The PDK used here is IHP SG13G2 with a modified .lib file: the timing, capacitance and power values were changed, while the .lef, .gds and wire RC files are unchanged. All results below are for the modified .lib, and differ from what the original PDK gives.

$ cat config.mk
export PLATFORM = ihp-sg13g2
export DESIGN_NAME = arith_bit_packer
export DESIGN_NICKNAME = d
export VERILOG_FILES = /design/src/rtl/arith_bit_packer.sv
export SDC_FILE = /design/constraint.sdc
export NUM_CORES = 1
export LEC_CHECK = 0
export BUFFER_PORTS_ARGS = -buffer_cell sg13g2_buf_2
export CAP_MARGIN = 0
export CORE_ASPECT_RATIO = 0.6
export CORE_MARGIN = 20
export CORE_UTILIZATION = 55
export DETAILED_ROUTE_END_ITERATION = 8
export LIB_FILES = /design/modified/sg13g2_stdcell_typ_1p20V_25C.lib
export PLACE_DENSITY_LB_ADDON = 0.05
export SLEW_MARGIN = 20
export SYNTH_ARGS = -nofsm -noshare
export SYNTH_HDL_FRONTEND = slang
export SYNTH_SLANG_ARGS = --single-unit
$ cat constraint.sdc
create_clock -name clk -period 3.2 [get_ports clk]
set_input_delay 0.16 -clock clk [delete_from_list [all_inputs] [get_ports clk]]
set_output_delay 0.16 -clock clk [all_outputs]
set_load 0.05 [all_outputs]
$ cat src/rtl/arith_bit_packer.sv
// Packs 0..16-bit right-aligned encoder emissions MSB-first into 32-bit words,
// with end-of-stream flush of a partial word and a sticky illegal-length flag.
module arith_bit_packer #(
    parameter int WORD_W  = 32,
    parameter int MAX_LEN = 16
) (
    input  logic               clk,
    input  logic               rst_n,
    input  logic               in_valid,
    output logic               in_ready,
    input  logic [MAX_LEN-1:0] in_bits,
    input  logic [4:0]         in_len,
    input  logic               in_last,
    output logic               word_valid,
    input  logic               word_ready,
    output logic [WORD_W-1:0]  word_data,
    output logic [5:0]         word_bits,
    output logic               word_last,
    output logic               err
);

    // Handshake: a beat moves when in_valid && in_ready; a word moves when
    // word_valid && word_ready. Word fields never change while stalled.

    typedef enum logic [0:0] {RUN, FLUSH} state_e;

    localparam logic [4:0] MAX_LEN_L = 5'(MAX_LEN);
    localparam logic [5:0] WORD_W_L  = 6'(WORD_W);

    state_e              state_q, state_d;
    logic [WORD_W-1:0]   acc_q, acc_d;
    logic [5:0]          fill_q, fill_d;
    logic                word_valid_q, word_valid_d;
    logic [WORD_W-1:0]   word_data_q, word_data_d;
    logic [5:0]          word_bits_q, word_bits_d;
    logic                word_last_q, word_last_d;
    logic                err_q, err_d;

    logic                slot_free;
    logic                in_ready_c;
    logic                accept;
    logic [4:0]          len;
    logic [5:0]          total;
    logic [MAX_LEN:0]    mask;
    logic [MAX_LEN:0]    masked;
    logic [6:0]          shamt;
    logic [2*WORD_W-1:0] beat_sh;
    logic [2*WORD_W-1:0] merged;

    always_comb begin
        state_d      = state_q;
        acc_d        = acc_q;
        fill_d       = fill_q;
        word_valid_d = word_valid_q;
        word_data_d  = word_data_q;
        word_bits_d  = word_bits_q;
        word_last_d  = word_last_q;
        err_d        = err_q;

        slot_free  = !word_valid_q || word_ready;
        in_ready_c = (state_q == RUN) && slot_free;
        accept     = in_valid && in_ready_c;

        // Beat bits are placed in a double-width window directly below the
        // current fill, so the upper half is the next word and the lower half
        // is the left-aligned remainder.
        len     = (in_len > MAX_LEN_L) ? MAX_LEN_L : in_len;
        total   = fill_q + 6'(len);
        mask    = ((MAX_LEN+1)'(1) << len) - (MAX_LEN+1)'(1);
        masked  = {1'b0, in_bits} & mask;
        shamt   = 7'(2*WORD_W) - 7'(total);
        beat_sh = (2*WORD_W)'(masked) << shamt;
        merged  = {acc_q, {WORD_W{1'b0}}} | beat_sh;

        if (word_valid_q && word_ready) begin
            word_valid_d = 1'b0;
        end

        if (accept) begin
            if (in_len > MAX_LEN_L) begin
                err_d = 1'b1;
            end
            if (total >= WORD_W_L) begin
                word_data_d  = merged[2*WORD_W-1:WORD_W];
                word_bits_d  = WORD_W_L;
                word_valid_d = 1'b1;
                word_last_d  = in_last && (total == WORD_W_L);
                acc_d        = merged[WORD_W-1:0];
                fill_d       = total - WORD_W_L;
            end else begin
                acc_d  = merged[2*WORD_W-1:WORD_W];
                fill_d = total;
            end
            // Only an exact word boundary lets the last beat finish without a flush word.
            if (in_last && (total != WORD_W_L)) begin
                state_d = FLUSH;
            end
        end else if ((state_q == FLUSH) && slot_free) begin
            word_data_d  = acc_q;
            word_bits_d  = fill_q;
            word_last_d  = 1'b1;
            word_valid_d = 1'b1;
            acc_d        = '0;
            fill_d       = '0;
            state_d      = RUN;
        end
    end

    always_ff @(posedge clk or negedge rst_n) begin
        if (!rst_n) begin
            state_q      <= RUN;
            acc_q        <= '0;
            fill_q       <= '0;
            word_valid_q <= 1'b0;
            word_data_q  <= '0;
            word_bits_q  <= '0;
            word_last_q  <= 1'b0;
            err_q        <= 1'b0;
        end else begin
            state_q      <= state_d;
            acc_q        <= acc_d;
            fill_q       <= fill_d;
            word_valid_q <= word_valid_d;
            word_data_q  <= word_data_d;
            word_bits_q  <= word_bits_d;
            word_last_q  <= word_last_d;
            err_q        <= err_d;
        end
    end

    assign in_ready   = in_ready_c;
    assign word_valid = word_valid_q;
    assign word_data  = word_data_q;
    assign word_bits  = word_bits_q;
    assign word_last  = word_last_q;
    assign err        = err_q;

endmodule

$ cat ihp-sg13g2_excerpts/config.mk
# From ihp-sg13g2/config.mk (excerpt)
# A value set with ?= is a default, which the design's own settings replace.
export DONT_USE_CELLS += \
sg13g2_lgcp_1 \
sg13g2_sighold \
sg13g2_slgcp_1 \
sg13g2_dfrbp_2
export IO_PLACER_V ?= Metal2
export IO_PLACER_H ?= Metal3
export CORE_MARGIN ?= 17.5
export PLACE_DENSITY ?= 0.65
export MIN_ROUTING_LAYER    ?= Metal2
export MAX_ROUTING_LAYER    ?= Metal5
$ cat ihp-sg13g2_excerpts/tech.lef
# From ihp-sg13g2/lef/sg13g2_tech.lef (excerpt)
LAYER Metal1
  TYPE ROUTING ;
  DIRECTION HORIZONTAL ;
  PITCH 0.42 ;
  WIDTH 0.16 ;
END Metal1
LAYER Metal2
  TYPE ROUTING ;
  DIRECTION VERTICAL ;
  PITCH 0.48 ;
  WIDTH 0.20 ;
END Metal2
LAYER Metal3
  TYPE ROUTING ;
  DIRECTION HORIZONTAL ;
  PITCH 0.42 ;
  WIDTH 0.20 ;
END Metal3
LAYER Metal4
  TYPE ROUTING ;
  DIRECTION VERTICAL ;
  PITCH 0.48 ;
  WIDTH 0.20 ;
END Metal4
LAYER Metal5
  TYPE ROUTING ;
  DIRECTION HORIZONTAL ;
  PITCH 0.42 ;
  WIDTH 0.20 ;
END Metal5
# From ihp-sg13g2/lef/sg13g2_stdcell.lef (excerpt)
SITE CoreSite
  CLASS CORE ;
  SIZE 0.48 BY 3.78 ;
END CoreSite
$ cat ihp-sg13g2_excerpts/setRC.tcl
# From ihp-sg13g2/setRC.tcl (excerpt)
# Resistance in kohm and capacitance in pF, per um of wire. Final timing uses extracted values instead.
set_layer_rc -layer Metal2 -resistance 2.53519E-03 -capacitance 1.69121E-04
set_layer_rc -layer Metal3 -resistance 1.54329E-03 -capacitance 1.82832E-04
set_layer_rc -layer Metal4 -resistance 6.31424E-04 -capacitance 1.66454E-04
set_layer_rc -layer Metal5 -resistance 6.84051E-04 -capacitance 8.57431E-05
set_wire_rc -signal -resistance 2.07259E-03 -capacitance 1.73072E-04
set_wire_rc -clock -resistance 2.48603E-03 -capacitance 1.44812E-04
$ cat ihp-sg13g2_excerpts/modified/cells.lib
/* Modified .lib (not the original IHP SG13G2 values) */
/* An excerpt, not the whole library; the values are the modified ones that the flow read. It holds,
   for a selection of cell families, the type with the most total area after synthesis of run 1. It
   also covers part of the worst setup path after synthesis of run 1. Delay tables are given for
   some arcs of that path, cut to the rows and columns near its slews and loads. The other tables
   are samples, cut to their first index points. Other cells, attributes and tables are omitted. */
/* /design/modified/sg13g2_stdcell_typ_1p20V_25C.lib (modified) */
library (sg13g2_stdcell_typ_1p20V_25C) {
  delay_model : table_lookup;
  capacitive_load_unit (1,pf);
  leakage_power_unit : "1pW";
  time_unit : "1ns";
  voltage_unit : "1V";
  nom_voltage : 1.2;
  power_lut_template (POWER_7x7ds1) {
    variable_1 : input_transition_time;
    variable_2 : total_output_net_capacitance;
  }
  lu_table_template (TIMING_DELAY_7x7ds1) {
    variable_1 : input_net_transition;
    variable_2 : total_output_net_capacitance;
  }
  power_lut_template (passive_POWER_7x1ds1) {
    variable_1 : input_transition_time;
  }
  cell (sg13g2_a21oi_1) {
    area : 9.072;
    cell_leakage_power : 153.399;
    pin (Y) {
      direction : "output";
      function : "!((A1*A2)+B1)";
      timing () {
        related_pin : "A1";
        timing_sense : negative_unate;
        timing_type : combinational;
        cell_rise (TIMING_DELAY_7x7ds1) {
          index_1 ("0.0186, 0.0966, 0.174");
          index_2 ("0.001, 0.0234, 0.039");
          values ( \
            "0.0455029, 0.173342, 0.260674", \
            "0.0704684, 0.204827, 0.29257", \
            "0.0841345, 0.231298, 0.320158" \
          );
        }
      }
    }
    pin (A1) {
      direction : "input";
      capacitance : 0.00250155;
    }
    pin (A2) {
      direction : "input";
      capacitance : 0.00253108;
    }
    pin (B1) {
      direction : "input";
      capacitance : 0.00238898;
    }
  }
  cell (sg13g2_and2_1) {
    area : 9.072;
    cell_leakage_power : 261.459;
    pin (X) {
      direction : "output";
      function : "(A*B)";
      timing () {
        related_pin : "B";
        timing_sense : positive_unate;
        timing_type : combinational;
        cell_rise (TIMING_DELAY_7x7ds1) {
          index_1 ("0.174, 0.3294, 0.6408");
          index_2 ("0.001, 0.0234, 0.039");
          values ( \
            "0.111803, 0.176258, 0.216028", \
            "0.13947, 0.206222, 0.245921", \
            "0.177354, 0.251147, 0.290421" \
          );
        }
      }
    }
    pin (A) {
      direction : "input";
      capacitance : 0.00256799;
    }
    pin (B) {
      direction : "input";
      capacitance : 0.00256148;
    }
  }
  cell (sg13g2_buf_2) {
    area : 9.072;
    pin (X) {
      direction : "output";
      function : "A";
      timing () {
        related_pin : "A";
        timing_sense : positive_unate;
        timing_type : combinational;
        cell_rise (TIMING_DELAY_7x7ds1) {
          index_1 ("0.0186, 0.0966");
          index_2 ("0.001, 0.0468");
          values ( \
            "0.0728888, 0.164063", \
            "0.121561, 0.21414" \
          );
        }
      }
    }
    pin (A) {
      direction : "input";
      capacitance : 0.00280261;
    }
  }
  cell (sg13g2_buf_8) {
    area : 23.5872;
    cell_leakage_power : 1267.62;
    pin (X) {
      direction : "output";
      function : "A";
    }
    pin (A) {
      direction : "input";
      capacitance : 0.00916538;
    }
  }
  cell (sg13g2_dfrbpq_1) {
    area : 48.9888;
    cell_leakage_power : 500.306;
    pin (Q) {
      direction : "output";
      function : "IQ";
      timing () {
        related_pin : "CLK";
        timing_sense : non_unate;
        timing_type : rising_edge;
        cell_fall (TIMING_DELAY_7x7ds1) {
          index_1 ("0.0186, 0.0966, 0.174");
          index_2 ("0.0234, 0.039, 0.0648, 0.108");
          values ( \
            "0.240486, 0.280291, 0.345988, 0.455921", \
            "0.283881, 0.323843, 0.389506, 0.499266", \
            "0.312923, 0.352842, 0.418484, 0.52824" \
          );
        }
      }
    }
    pin (CLK) {
      direction : "input";
      capacitance : 0.00285277;
      internal_power () {
        rise_power (passive_POWER_7x1ds1) {
          index_1 ("0.0186, 0.0966, 0.174");
          values ( \
            "0.0148027, 0.0142851, 0.0143204" \
          );
        }
      }
    }
    pin (D) {
      direction : "input";
      capacitance : 0.00146221;
    }
    pin (RESET_B) {
      direction : "input";
      capacitance : 0.00523926;
    }
    ff (IQ,IQN) {
      clear : "RESET_B'";
      clocked_on : "CLK";
      next_state : "D";
    }
  }
  cell (sg13g2_inv_1) {
    area : 5.4432;
    cell_leakage_power : 74.9738;
    pin (Y) {
      direction : "output";
      function : "!(A)";
      timing () {
        related_pin : "A";
        timing_sense : negative_unate;
        timing_type : combinational;
        cell_rise (TIMING_DELAY_7x7ds1) {
          index_1 ("0.0186, 0.0966, 0.174");
          index_2 ("0.001, 0.0234, 0.039");
          values ( \
            "0.0236494, 0.0976314, 0.147358", \
            "0.0458084, 0.146486, 0.198193", \
            "0.0568782, 0.185185, 0.242923" \
          );
        }
      }
    }
    pin (A) {
      direction : "input";
      capacitance : 0.00255203;
    }
  }
  cell (sg13g2_mux2_1) {
    area : 18.144;
    cell_leakage_power : 514.849;
    pin (X) {
      direction : "output";
      function : "(!S*A0)+(S*A1)";
      timing () {
        related_pin : "A0";
        timing_sense : positive_unate;
        timing_type : combinational;
        cell_rise (TIMING_DELAY_7x7ds1) {
          index_1 ("0.0186, 0.0966, 0.174");
          index_2 ("0.001, 0.0234, 0.039");
          values ( \
            "0.080873, 0.153164, 0.198604", \
            "0.117227, 0.189858, 0.235397", \
            "0.141965, 0.215511, 0.261196" \
          );
        }
      }
      internal_power () {
        related_pin : "S";
        rise_power (POWER_7x7ds1) {
          index_1 ("0.0186, 0.0966, 0.174");
          index_2 ("0.001, 0.0234, 0.039");
          values ( \
            "0.00825986, 0.00860621, 0.00863123", \
            "0.00817674, 0.00850552, 0.00855867", \
            "0.00814835, 0.0084127, 0.00846876" \
          );
        }
      }
    }
    pin (A0) {
      direction : "input";
      capacitance : 0.00258591;
    }
    pin (A1) {
      direction : "input";
      capacitance : 0.00268269;
    }
    pin (S) {
      direction : "input";
      capacitance : 0.00469679;
    }
  }
  cell (sg13g2_nand2_1) {
    area : 7.2576;
    cell_leakage_power : 105.619;
    pin (Y) {
      direction : "output";
      function : "!(A*B)";
      timing () {
        related_pin : "A";
        timing_sense : negative_unate;
        timing_type : combinational;
        cell_fall (TIMING_DELAY_7x7ds1) {
          index_1 ("0.0186, 0.0966, 0.174");
          index_2 ("0.001, 0.0234, 0.039");
          values ( \
            "0.044018, 0.181247, 0.274309", \
            "0.0772796, 0.241775, 0.336058", \
            "0.0960281, 0.293749, 0.394477" \
          );
        }
      }
    }
    pin (A) {
      direction : "input";
      capacitance : 0.0024819;
    }
    pin (B) {
      direction : "input";
      capacitance : 0.00256118;
    }
  }
  cell (sg13g2_nor2_1) {
    area : 7.2576;
    cell_leakage_power : 159.213;
    pin (Y) {
      direction : "output";
      function : "!(A+B)";
      timing () {
        related_pin : "B";
        timing_sense : negative_unate;
        timing_type : combinational;
        cell_rise (TIMING_DELAY_7x7ds1) {
          index_1 ("0.0966, 0.174");
          index_2 ("0.001, 0.0234, 0.039, 0.0648, 0.108");
          values ( \
            "0.0530697, 0.184901, 0.266977, 0.402364, 0.628656", \
            "0.0643135, 0.215169, 0.298415, 0.433738, 0.659972" \
          );
        }
      }
    }
    pin (A) {
      direction : "input";
      capacitance : 0.00258458;
    }
    pin (B) {
      direction : "input";
      capacitance : 0.0024812;
    }
  }
  cell (sg13g2_o21ai_1) {
    area : 9.072;
    cell_leakage_power : 174.763;
    pin (Y) {
      direction : "output";
      function : "!((A1+A2)*B1)";
      timing () {
        related_pin : "A2";
        timing_sense : negative_unate;
        timing_type : combinational;
        cell_rise (TIMING_DELAY_7x7ds1) {
          index_1 ("0.0186, 0.0966");
          index_2 ("0.001, 0.0234, 0.039");
          values ( \
            "0.0555596, 0.205546, 0.307549", \
            "0.0835025, 0.239392, 0.34173" \
          );
        }
      }
      internal_power () {
        related_pin : "B1";
        rise_power (POWER_7x7ds1) {
          index_1 ("0.0186, 0.0966");
          index_2 ("0.001, 0.0234, 0.039");
          values ( \
            "0.00167436, 0.0021821, 0.00217457", \
            "0.00152273, 0.00194875, 0.00198728" \
          );
        }
      }
    }
    pin (A1) {
      direction : "input";
      capacitance : 0.00313554;
    }
    pin (A2) {
      direction : "input";
      capacitance : 0.00310676;
    }
    pin (B1) {
      direction : "input";
      capacitance : 0.00298496;
    }
  }
  cell (sg13g2_or2_1) {
    area : 9.072;
    cell_leakage_power : 222.896;
    pin (X) {
      direction : "output";
      function : "(A+B)";
      timing () {
        related_pin : "A";
        timing_sense : positive_unate;
        timing_type : combinational;
        cell_rise (TIMING_DELAY_7x7ds1) {
          index_1 ("0.0186, 0.0966, 0.174");
          index_2 ("0.001, 0.0234, 0.039");
          values ( \
            "0.0546757, 0.118671, 0.160801", \
            "0.0907245, 0.155227, 0.197409", \
            "0.113972, 0.179318, 0.22146" \
          );
        }
      }
    }
    pin (A) {
      direction : "input";
      capacitance : 0.00274031;
    }
    pin (B) {
      direction : "input";
      capacitance : 0.0025498;
    }
  }
  cell (sg13g2_xnor2_1) {
    area : 14.5152;
    cell_leakage_power : 235.668;
    pin (Y) {
      direction : "output";
      function : "!(A^B)";
      timing () {
        related_pin : "A";
        timing_sense : non_unate;
        timing_type : combinational;
        cell_rise (TIMING_DELAY_7x7ds1) {
          index_1 ("0.0186, 0.0966, 0.174");
          index_2 ("0.001, 0.0234, 0.039");
          values ( \
            "0.055484, 0.190143, 0.281874", \
            "0.0835766, 0.222955, 0.315057", \
            "0.101028, 0.251294, 0.344192" \
          );
        }
      }
    }
    pin (A) {
      direction : "input";
      capacitance : 0.00713967;
    }
    pin (B) {
      direction : "input";
      capacitance : 0.00646215;
    }
  }
}
# results with the modified .lib
# [Use of the excerpt's cells after synthesis of run 1]
[synth_cell_usage] cell_type="dfrbpq_1" n=79 area_um2=3870.1
[synth_cell_usage] cell_type="mux2_1" n=58 area_um2=1052.4
[synth_cell_usage] cell_type="o21ai_1" n=58 area_um2=526.2
[synth_cell_usage] cell_type="nand2_1" n=70 area_um2=508.0
[synth_cell_usage] cell_type="nor2_1" n=46 area_um2=333.8
[synth_cell_usage] cell_type="a21oi_1" n=35 area_um2=317.5
[synth_cell_usage] cell_type="buf_8" n=8 area_um2=188.7
[synth_cell_usage] cell_type="inv_1" n=32 area_um2=174.2
[synth_cell_usage] cell_type="and2_1" n=19 area_um2=172.4
[synth_cell_usage] cell_type="xnor2_1" n=9 area_um2=130.6
[synth_cell_usage] cell_type="buf_2" n=12 area_um2=108.9
[synth_cell_usage] cell_type="or2_1" n=10 area_um2=90.7
[synth_cell_usage] cell_type="other types (23)" n=200 area_um2=2198.3
[synth_cell_usage] cell_type="all cells" n=636 area_um2=9671.8

# [Cell delays on the worst setup path before layout of run 1]
# No wires, ideal clock.
[synth_path_start] path_type="register to register" launch_clk_at_ns=0.0000
[synth_path_arcs] cell_type="dfrbpq_1" pins="CLK to Q" edges="rise to fall" in_slew_ns=0.0000 fanout=3 load_pF=0.0544 cell_delay_ns=0.3091 t_out_ns=0.3091
[synth_path_arcs] cell_type="nor2b_1" pins="B_N to Y" edges="fall to fall" in_slew_ns=0.1966 fanout=1 load_pF=0.0024 cell_delay_ns=0.1099 t_out_ns=0.4190
[synth_path_arcs] cell_type="buf_1" pins="A to X" edges="fall to fall" in_slew_ns=0.0249 fanout=9 load_pF=0.0222 cell_delay_ns=0.1400 t_out_ns=0.5590
[synth_path_arcs] cell_type="nor2_1" pins="B to Y" edges="fall to rise" in_slew_ns=0.0992 fanout=3 load_pF=0.0553 cell_delay_ns=0.3535 t_out_ns=0.9124
[synth_path_arcs] cell_type="and2_1" pins="B to X" edges="rise to rise" in_slew_ns=0.4219 fanout=2 load_pF=0.0052 cell_delay_ns=0.1635 t_out_ns=1.0759
[synth_path_arcs] cell_type="buf_1" pins="A to X" edges="rise to rise" in_slew_ns=0.0409 fanout=10 load_pF=0.0282 cell_delay_ns=0.1800 t_out_ns=1.2560
[synth_path_arcs] cell_type="nand2_1" pins="A to Y" edges="rise to fall" in_slew_ns=0.1601 fanout=3 load_pF=0.0094 cell_delay_ns=0.1645 t_out_ns=1.4204
[synth_path_arcs] cell_type="nor2_1" pins="B to Y" edges="fall to rise" in_slew_ns=0.1282 fanout=1 load_pF=0.0028 cell_delay_ns=0.0692 t_out_ns=1.4896
[synth_path_arcs] cell_type="buf_2" pins="A to X" edges="rise to rise" in_slew_ns=0.0571 fanout=9 load_pF=0.0255 cell_delay_ns=0.1461 t_out_ns=1.6357
[synth_path_arcs] cell_type="buf_4" pins="A to X" edges="rise to rise" in_slew_ns=0.0827 fanout=10 load_pF=0.0258 cell_delay_ns=0.1634 t_out_ns=1.7991
[synth_path_arcs] cell_type="nand3_1" pins="C to Y" edges="rise to fall" in_slew_ns=0.0584 fanout=1 load_pF=0.0029 cell_delay_ns=0.1200 t_out_ns=1.9191
[synth_path_arcs] cell_type="o21ai_1" pins="A2 to Y" edges="fall to rise" in_slew_ns=0.0964 fanout=1 load_pF=0.0014 cell_delay_ns=0.0866 t_out_ns=2.0057
[synth_capture] t_arrival_ns=2.0057 t_required_ns=3.0520 slack_ns=1.0463

# results with the modified .lib
==> summary.md, run 1 <==
| Metric | Value |
|---|---|
| First-pass GRT wire length | 35.79 mm |
| Hold WC Path Type | in2reg |
| Crit share post-route | 88.49% |
| Die area | 30140 um2 |
| Top cells by area, synth | dfrbpq_1, mux2_1, o21ai_1 |
| Most frequent cell after synthesis | dfrbpq_1 |
| Power Total | 6099 uW |
| Latest clock arrival within the worst-skew pair | 0.42 ns |
| Layout Nets | 760 |
| Synth Flop Type | dfrbpq_1 |
| I/O Buffers | 67 |
| Clock Path Buffers | 2 |
| Hold depth | 3 |
| Post-Route Utilization | 65.09% |
| R2R setup slack | 0.37 ns |
| Cells after Synth | 636 |
| Std cell rows | 26 |
| Footprint of the multi-input gates | 5033 um2 |
| Slew Limit Fails | 0 |
| Synth warn | 1 |
| Tap cells | 0 |
| Syn_nets | 662 |
| Slew @ Worst Pin | 0.5139 ns |
| Final ANT Viol Nets | 0 |
| Reg2reg path depth | 9 |
| Antenna violations before repair | 0 |
| Ports | 68 |
| Top cells by count, synth | dfrbpq_1, nand2_1, mux2_1, o21ai_1, nor2_1 |
| Max rail drop VDD | 6.269 mV |
| # Post-CTS Setup Buffers | 0 |
| DRT iter0 DRCs | 434 |
| Max_slew headroom | 79.50% |
| DR vias/cell | 6.941 |
| F_max | 353.1 MHz |
| Crit path DAT | 3.09 ns |
| CP endpoint kind | flip-flop |
| RSZ-0062 raised after global routing | no |
| Area leader, netlist | dfrbpq_1 |
| Tmin final | 2.832 ns |
| Routed via count | 5088 |
| DRT Wirelength | 23.23 mm |
| Crit path required time | 3.45 ns |
| Register Area | 3870 um2 |
| Non-filler cells, final | 733 |
| Power density cells | 558.0 nW/um2 |
| Fillers | 856 |
| Crit Path Category | reg2reg |
| CTS hold repair buffers | 0 |
| DP Worst Slack | 0.4919 ns |
| Remaining DRCs | 0 |
| Final GP Congestion | 0.5300 |
| HPWL Detailed | 19.06 mm |
| P&R area growth vs syn | 13.02% |
| Layout cell share with drive strength beyond 1 | 13.37% |
| Setup TNS Final | 0 ns |
| P_leak | 0.5721 uW |
| Cells after DPL | 715 |
| Vias in the first global route | 5233 |
| Avg Inst Size Synth | 15.21 um2 |
| Max-fanout violation count | 1 |
| H-tree depth | 4 |
| Final Hold Fails | 0 |
| CTS Buf Count | 17 |
| Final worst setup slack | 0.3683 ns |
| GRT Total Usage | 10.41% |
| FF+latch count, synth | 79 |
| Setup Skew | 0.01626 ns |
| Largest net degree at the start of global routing | 17 |
| Post-synthesis sequential area ratio | 40.01% |
| Critical path peak fanout | 8 |
| Height of the die | 142.7 um |
| Die W | 211.2 um |
| CP startpoint kind | flip-flop |
| Violated checks | max-fanout violations |
| Status | complete, but fails checks |
| Antenna cells | 0 |
| Distinct cells, synth | 35 |
| Top cell type's share of synthesized area | 40.01% |
| Sink Count | 79 |
| TritonCTS clock tree | built |
| Max-Cap Viols | 0 |
| Initial core utilization | 57.60% |
| Core Area | 16790 um2 |
| CTS resizes | 0 |
| Endpoints failing setup | 0 |
| Synthesized area | 9673 um2 |
| WL per Instance | 31.69 um |
| CTS root buffer | buf_8 |
| Clock transition at path regs | 0.04 ns |
| Grt ovf | 0 |
| DRT Pass-1 Iters | 4 |
report_power, final:
part           internal, uW  switching, uW  total (uW)
clock                   611            321         933
sequential             2460            137        2600
combinational           902           1660        2570
per-stage QoR:
step	instance area [um2]	hold slack (ns)
floorplan	9673	0.2716
global placement	10170	0.2955
detailed placement	10170	0.2989
CTS	10930	0.01750
global route	10930	0.03268
finish	10930	0.02227
per-layer routing:
metal / GRT usage [%] / vias up / wire length [um] / part of all wire (%)
Metal4: 0.06115 / 15 / 673 / 2.9
Metal3: 19.71 / 169 / 12280 / 53
Metal2: 21.82 / 2407 / 10110 / 44
Metal1: - / 2497 / - / -
Metal5: 0.1952 / - / 175 / 0.75
final timing paths:
| kind | startpoint | end |
|---|---|---|
| max in group asynchronous | rst_n | acc_q[19]$_DFFE_PN0P_ |
| worst min-delay path | in_last | word_last$_DFFE_PN0P_ |
| worst max-delay path | fill_q[0]$_DFFE_PN0P_ | acc_q[3]$_DFFE_PN0P_ |
| worst max register to register | fill_q[0]$_DFFE_PN0P_ | acc_q[3]$_DFFE_PN0P_ |
| worst min register to register | acc_q[0]$_DFFE_PN0P_ | acc_q[0]$_DFFE_PN0P_ |
| min in group asynchronous | rst_n | word_data[16]$_DFFE_PN0P_ |
layout by cell type (no fill, tap or decap), types with 13 or more instances in the layout:
cell,count
dfrbpq_1,79
buf_2,73
nand2_1,70
o21ai_1,58
mux2_1,58
buf_1,58
nor2_1,46
a21oi_1,35
inv_1,32
nand3_1,31
nor3_1,21
a221oi_1,20
a22oi_1,19
and2_1,19
buf_16,16
a21o_1,13
kinds of logic (layout without fill, tap and decap cells):
kind of cell / after synthesis / in the layout / share of synthesized area [%]
DFF: 79 / 79 / 40.01
muxes: 60 / 60 / 11.67
buffers and inverters: 85 / 182 / 7.954
AOI/OAI and AO/OA: 147 / 147 / 15.86
and+or+nand+nor: 255 / 255 / 23.00
xor gates and xnor gates: 10 / 10 / 1.501
critical path: stages (launching register included):
cell	delay, ns
dfrbpq_1	0.29
buf_1	0.28
a21oi_2	0.10
a221oi_1	0.38
or3_1	0.19
nand4_1	0.26
nand2_1	0.43
buf_1	0.31
nand3_1	0.28
o21ai_1	0.14
registers in the layout (all words and copies together) (netlist names):
register and cells:
acc_q 32, err 1, fill_q 5, state_q 1
word_bits 6, word_data 32, word_last 1, word_valid 1
layout make-up:
cell class	count	share of cell area, %
flip-flops and latches	79	35.40
multi-input cells	472	46.04
repair buffers	131	9.958
clock buffers	18	6.938
inverters	33	1.660
No activity file was read; power rests on OpenSTA's default activity.
==> run 2: changes to the inputs <==
--- a/config.mk
+++ b/config.mk
@@ -6,10 +6,11 @@
 export NUM_CORES = 1
 export LEC_CHECK = 0
 export BUFFER_PORTS_ARGS = -buffer_cell sg13g2_buf_2
-export CAP_MARGIN = 0
+export CAP_MARGIN = 25
 export CORE_ASPECT_RATIO = 0.6
 export CORE_MARGIN = 20
 export CORE_UTILIZATION = 55
+export CTS_BUF_LIST = sg13g2_buf_16
 export DETAILED_ROUTE_END_ITERATION = 8
 export LIB_FILES = /design/modified/sg13g2_stdcell_typ_1p20V_25C.lib
 export PLACE_DENSITY_LB_ADDON = 0.05
# results with the modified .lib
==> run 2 against run 1 <==
Net effect: the flow still finishes with violations (max-fanout violations); core utilization grew 0.11 points; via count shrank 0.24%; routed wire length shrank 0.23%; maximum frequency shrank 1.8%; sequential cell count is the same; largest power group unchanged; highest routed layer unchanged.
==> summary.md, run 2 (synthesis gave the netlist of run 1 again) <==
| Metric | Value |
|---|---|
| Status | complete, but fails checks |
| Violated checks | max-fanout violations |
| Hold depth | 3 |
| Sequential power share | 42.7% |
| Std cell rows | 26 |
| Ports | 68 |
| Cell mode on critical path | buf_1 |
| Power Total | 6104 uW |
| Hold WC Path Type | in2reg |
| DRT Pass-1 Iters | 4 |
| Largest net degree at the start of global routing | 17 |
| Die W | 211.2 um |
| Tap cells | 0 |
| DRT iter0 DRCs | 372 |
| Initial core utilization | 57.60% |
| Final GP Congestion | 0.5300 |
| Reg-to-Reg End | acc_q[3]$_DFFE_PN0P_ |
| Final hold slack | 0.1346 ns |
| Clock transition at path regs | 0.03 ns |
| Internal Power | 3983 uW |
| Combinational power share | 42.0% |
| Worst Hold End | word_last$_DFFE_PN0P_ |
| R2R setup slack | 0.32 ns |
| Max-Cap Viols | 0 |
| Die area | 30140 um2 |
| Clock Path Buffers | 2 |
| CTS root buffer | buf_16 |
| P&R area growth vs syn | 13.21% |
| Core Area | 16790 um2 |
| Crit path max-delay family | simple AND/OR/NAND/NOR gates |
| CTS resizes | 0 |
| Worst Hold Launch | in_last |
| DR vias/cell | 6.925 |
| Layout cell share with drive strength beyond 1 | 13.23% |
| Slew Limit Fails | 0 |
| HPWL Detailed | 19.06 mm |
| Critical path's largest stage delay | 0.43 ns |
| Routed via count | 5076 |
| Crit path DAT | 3.02 ns |
| Layout Nets | 760 |
| Slowest cell on the critical path | nand2_1 |
| Power density cells | 557.5 nW/um2 |
| Slew @ Worst Pin | 0.4965 ns |
| Reg2reg path depth | 9 |
| CP endpoint kind | flip-flop |
| Final Hold Fails | 0 |
| Commonest cells after routing, fill and taps aside | dfrbpq_1, buf_2, nand2_1 |
| CTS Buf Count | 17 |
| Antenna violations before repair | 0 |
| Setup Skew | 0.01492 ns |
| Vias in the first global route | 5230 |
| Max rail drop VDD | 6.581 mV |
| # Post-CTS Setup Buffers | 0 |
| Antenna cells | 0 |
| CP startpoint kind | flip-flop |
| I/O Buffers | 67 |
| TritonCTS clock tree | built |
| Crit Path Category | reg2reg |
| Worst path bufs/invs | 2 |
| Setup TNS Final | 0 ns |
| Reg-to-Reg Start | fill_q[0]$_DFFE_PN0P_ |
| Tmin final | 2.883 ns |
| CTS hold repair buffers | 0 |
| Grt ovf | 0 |
| First-pass GRT wire length | 35.78 mm |
| Leading cell type in the layout, fill and taps excluded | dfrbpq_1 |
| Remaining DRCs | 0 |
| Max_slew headroom | 80.20% |
| WL per Instance | 31.62 um |
| Endpoints failing setup | 0 |
| Sw power | 2121 uW |
| RSZ-0062 raised after global routing | no |
| H-tree depth | 4 |
| GRT Total Usage | 10.38% |
| CP Cell Sequence | buf_1, a21oi_2, a221oi_1, or3_1, nand4_1, nand2_1, buf_1, nand3_1, o21ai_1 |
| Sw Ratio | 34.74% |
| Final ANT Viol Nets | 0 |
| Sink Count | 79 |
| Height of the die | 142.7 um |
| Crit path required time | 3.34 ns |
| P_leak | 0.5712 uW |
| F_max | 346.9 MHz |
| DRT Wirelength | 23.18 mm |
| Crit share post-route | 90.10% |
| Clk pwr share | 15.3% |
| Max-fanout violation count | 1 |
| Latest clock arrival within the worst-skew pair | 0.30 ns |
| Critical path startpoint | fill_q[0]$_DFFE_PN0P_ |
| Critical path peak fanout | 8 |
[run 2: worst reg2reg max path, stage by stage (launching register included)]
cell,delay [ns]
dfrbpq_1,0.29
buf_1,0.28
a21oi_2,0.10
a221oi_1,0.41
or3_1,0.20
nand4_1,0.25
nand2_1,0.43
buf_1,0.32
nand3_1,0.30
o21ai_1,0.15
[run 2: worst max path at each step]
stage,endpoint,cells after the start
floorplan,acc_q[29]$_DFFE_PN0P_,11
global placement,word_data[3]$_DFFE_PN0P_,13
detailed placement,word_data[3]$_DFFE_PN0P_,13
CTS,word_data[4]$_DFFE_PN0P_,11
global route,word_data[4]$_DFFE_PN0P_,12
finish,acc_q[3]$_DFFE_PN0P_,9
[run 2: layout make-up]
cell class | instances | area (um2)
clock inverter | 1 | 5.443
fill | 856 | 5844
timing repair buffer | 131 | 1089
clock buffer | 17 | 771.1
multi-input combinational | 472 | 5033
sequential | 79 | 3870
inverter | 33 | 181.4
[run 2: layer usage]
| layer | wire length (um) | share of wire [%] | vias to the layer above | track usage [%] |
|---|---|---|---|---|
| Metal1 | - | - | 2499 | - |
| Metal2 | 9987 | 43 | 2379 | 21.82 |
| Metal3 | 12260 | 53 | 182 | 19.61 |
| Metal4 | 764 | 3.3 | 16 | 0.06115 |
| Metal5 | 163 | 0.70 | - | 0.1952 |
[run 2: metrics by stage]
stage,area (um2),setup WS [ns],utilization [%],cells
finish,10950,0.3169,65.20,733
global route,10950,0.1419,65.20,733
global placement,10170,0.5464,60.58,715
floorplan,9673,1.046,-,636
CTS,10950,0.4372,65.20,733
detailed placement,10170,0.4919,60.58,715
[run 2: power by group through the flow]
stage / sequential, uW / clock, uW / combinational, uW
2_1_floorplan: 2910 / 0 / 1560
3_3_place_gp: 2610 / 0 / 2470
3_5_place_dp: 2620 / 0 / 2490
4_1_cts: 2610 / 948 / 2500
5_1_grt: 2630 / 982 / 2730
6_report: 2600 / 935 / 2560
==> run 3: changes to the inputs <==
--- a/config.mk
+++ b/config.mk
@@ -14,6 +14,7 @@
 export DETAILED_ROUTE_END_ITERATION = 8
 export LIB_FILES = /design/modified/sg13g2_stdcell_typ_1p20V_25C.lib
 export PLACE_DENSITY_LB_ADDON = 0.05
+export RECOVER_POWER = 50
 export SLEW_MARGIN = 20
 export SYNTH_ARGS = -nofsm -noshare
 export SYNTH_HDL_FRONTEND = slang
# results with the modified .lib
==> run 3 against run 2 <==
Net effect: non-clock buffer count stayed put; cell area is 0.71% lower; register-to-register slack better by 0.08 ns; the flow still finishes with violations (max-fanout violations); clock skew is 0.0023 ns lower; count of clock-buffer cells in the layout stayed put; sequential share of layout area is 0.25 points higher; worst hold slack better by 0.0032 ns; global-route usage stayed put; clock power hardly changed.
==> summary.md, run 3 (synthesis gave the netlist of run 1 again) <==
| Metric | Value |
|---|---|
| Status | complete, but fails checks |
| Violated checks | max-fanout violations |
| Clock transition at path regs | 0.03 ns |
| Worst Hold Launch | in_last |
| CP endpoint kind | flip-flop |
| I/O Buffers | 67 |
| F_max | 356.4 MHz |
| P_leak | 0.5691 uW |
| Metal3 WL | 12.20 mm |
| HPWL Detailed | 19.06 mm |
| Critical path peak fanout | 8 |
| Final hold slack | 0.1378 ns |
| CTS hold repair buffers | 0 |
| Final worst setup slack | 0.3940 ns |
| Grt ovf | 0 |
| Hold WC Path Type | in2reg |
| Clock Path Buffers | 2 |
| Hold depth | 3 |
| Final GP Congestion | 0.5300 |
| Layout cell share with drive strength beyond 1 | 7.367% |
| CP Cell Sequence | buf_1, a21oi_2, a221oi_1, buf_1, a21o_1, nand3_1, nor2_1, buf_1, nor2_1, a221oi_1, o21ai_1 |
| DP Worst Slack | 0.4919 ns |
| Std cell rows | 26 |
| Power density cells | 557.3 nW/um2 |
| Max-fanout violation count | 1 |
| Busiest grt layer | Metal2 |
| CP startpoint kind | flip-flop |
| DR vias/cell | 6.935 |
| Antenna violations before repair | 0 |
| Critical path's largest stage delay | 0.38 ns |
| Max_slew headroom | 81.09% |
| Slew Limit Fails | 0 |
| Crit path required time | 3.34 ns |
| Core Area | 16790 um2 |
| DRT Pass-1 Iters | 4 |
| Cell mode on critical path | buf_1 |
| Remaining DRCs | 0 |
| Ports | 68 |
| Vias in the first global route | 5230 |
| Initial core utilization | 57.60% |
| H-tree depth | 4 |
| Area after DPL | 10170 um2 |
| R2R setup slack | 0.39 ns |
| P&R area growth vs syn | 12.40% |
| Final ANT Viol Nets | 0 |
| Endpoints failing setup | 0 |
| # Post-CTS Setup Buffers | 0 |
| Crit Path Category | reg2reg |
| Tmin final | 2.806 ns |
| Largest net degree at the start of global routing | 17 |
| Antenna cells | 0 |
| Latest clock arrival within the worst-skew pair | 0.30 ns |
| Slowest cell on the critical path | a221oi_1 |
| Crit path DAT | 2.95 ns |
| Slew @ Worst Pin | 0.4741 ns |
| Wire length on Metal2 | 10.02 mm |
| Sink Count | 79 |
| Footprint of the multi-input gates | 5033 um2 |
| Metal4 usage | 0.06115% |
| Commonest cells after routing, fill and taps aside | buf_1, dfrbpq_1, nand2_1, o21ai_1, mux2_1 |
| CTS root buffer | buf_16 |
| Height of the die | 142.7 um |
| CTS resizes | 0 |
| Setup TNS Final | 0 ns |
| Cells after DPL | 715 |
| Leading cell type in the layout, fill and taps excluded | buf_1 |
| GR Layer Usage Metal2 | 21.82% |
| DRT iter0 DRCs | 338 |
| GRT Total Usage | 10.38% |
| DRT Wirelength | 23.14 mm |
| Routed via count | 5083 |
| Non-filler cells, final | 733 |
| Tap cells | 0 |
| GR Layer Usage Metal3 | 19.61% |
| Die W | 211.2 um |
| WL Metal4 | 737 um |
| Max rail drop VDD | 6.615 mV |
| Crit share post-route | 87.69% |
| Final instance area | 10870 um2 |
| RSZ-0062 raised after global routing | no |
| Register Area | 3870 um2 |
| Worst Hold End | word_last$_DFFE_PN0P_ |
| WL per Instance | 31.56 um |
| First-pass GRT wire length | 35.78 mm |
| Fillers | 872 |
| TritonCTS clock tree | built |
| Reg2reg path depth | 11 |
| Critical path startpoint | fill_q[0]$_DFFE_PN0P_ |
| Die area | 30140 um2 |
| Reg-to-Reg Start | fill_q[0]$_DFFE_PN0P_ |
| Reg-to-Reg End | word_data[4]$_DFFE_PN0P_ |
| Setup Skew | 0.01265 ns |
| Layout Nets | 760 |
| Final Hold Fails | 0 |
| CTS Buf Count | 17 |
| Max-Cap Viols | 0 |
## run 3: area by class of cell
| class | instances | area share [%] |
|---|---|---|
| inverters | 33 | 1.669 |
| clock inverters | 1 | 0.05007 |
| flip-flops and latches | 79 | 35.60 |
| multi-input cells | 472 | 46.30 |
| repair buffers | 131 | 9.296 |
| clock buffers | 17 | 7.093 |
## run 3: worst max path at each step
| stage | slack (ns) | depth (start not counted) | end |
|---|---|---|---|
| 2_1_floorplan | 1.05 | 11 | acc_q[29]$_DFFE_PN0P_ |
| 3_3_place_gp | 0.55 | 13 | word_data[3]$_DFFE_PN0P_ |
| 3_5_place_dp | 0.49 | 13 | word_data[3]$_DFFE_PN0P_ |
| 4_1_cts | 0.44 | 11 | word_data[4]$_DFFE_PN0P_ |
| 5_1_grt | 0.14 | 12 | word_data[4]$_DFFE_PN0P_ |
| 6_report | 0.39 | 11 | word_data[4]$_DFFE_PN0P_ |
## run 3: routing by layer
metal	up-vias	part of all wire, %
Metal5	-	0.78
Metal4	15	3.2
Metal1	2497	-
Metal2	2378	43
Metal3	193	53
## run 3: critical path: cells and delay by family (launching register included)
kind / cells / cell delay (ns)
buf+inv: 3 / 0.82
compound gates: 5 / 0.94
simple gates: 3 / 0.61
flops: 1 / 0.29
## run 3: report_power, final
group | switching [uW] | internal [uW]
registers | 134 | 2470
clock network | 319 | 614
logic | 1660 | 865
## run 3: metrics by stage
stage | utilization [%] | total power (uW)
after global placement | 60.58 | 5079
after CTS | 65.20 | 6059
after floorplan | - | 4469
final | 64.74 | 6059
after detailed placement | 60.58 | 5115
after global routing | 64.74 | 6306
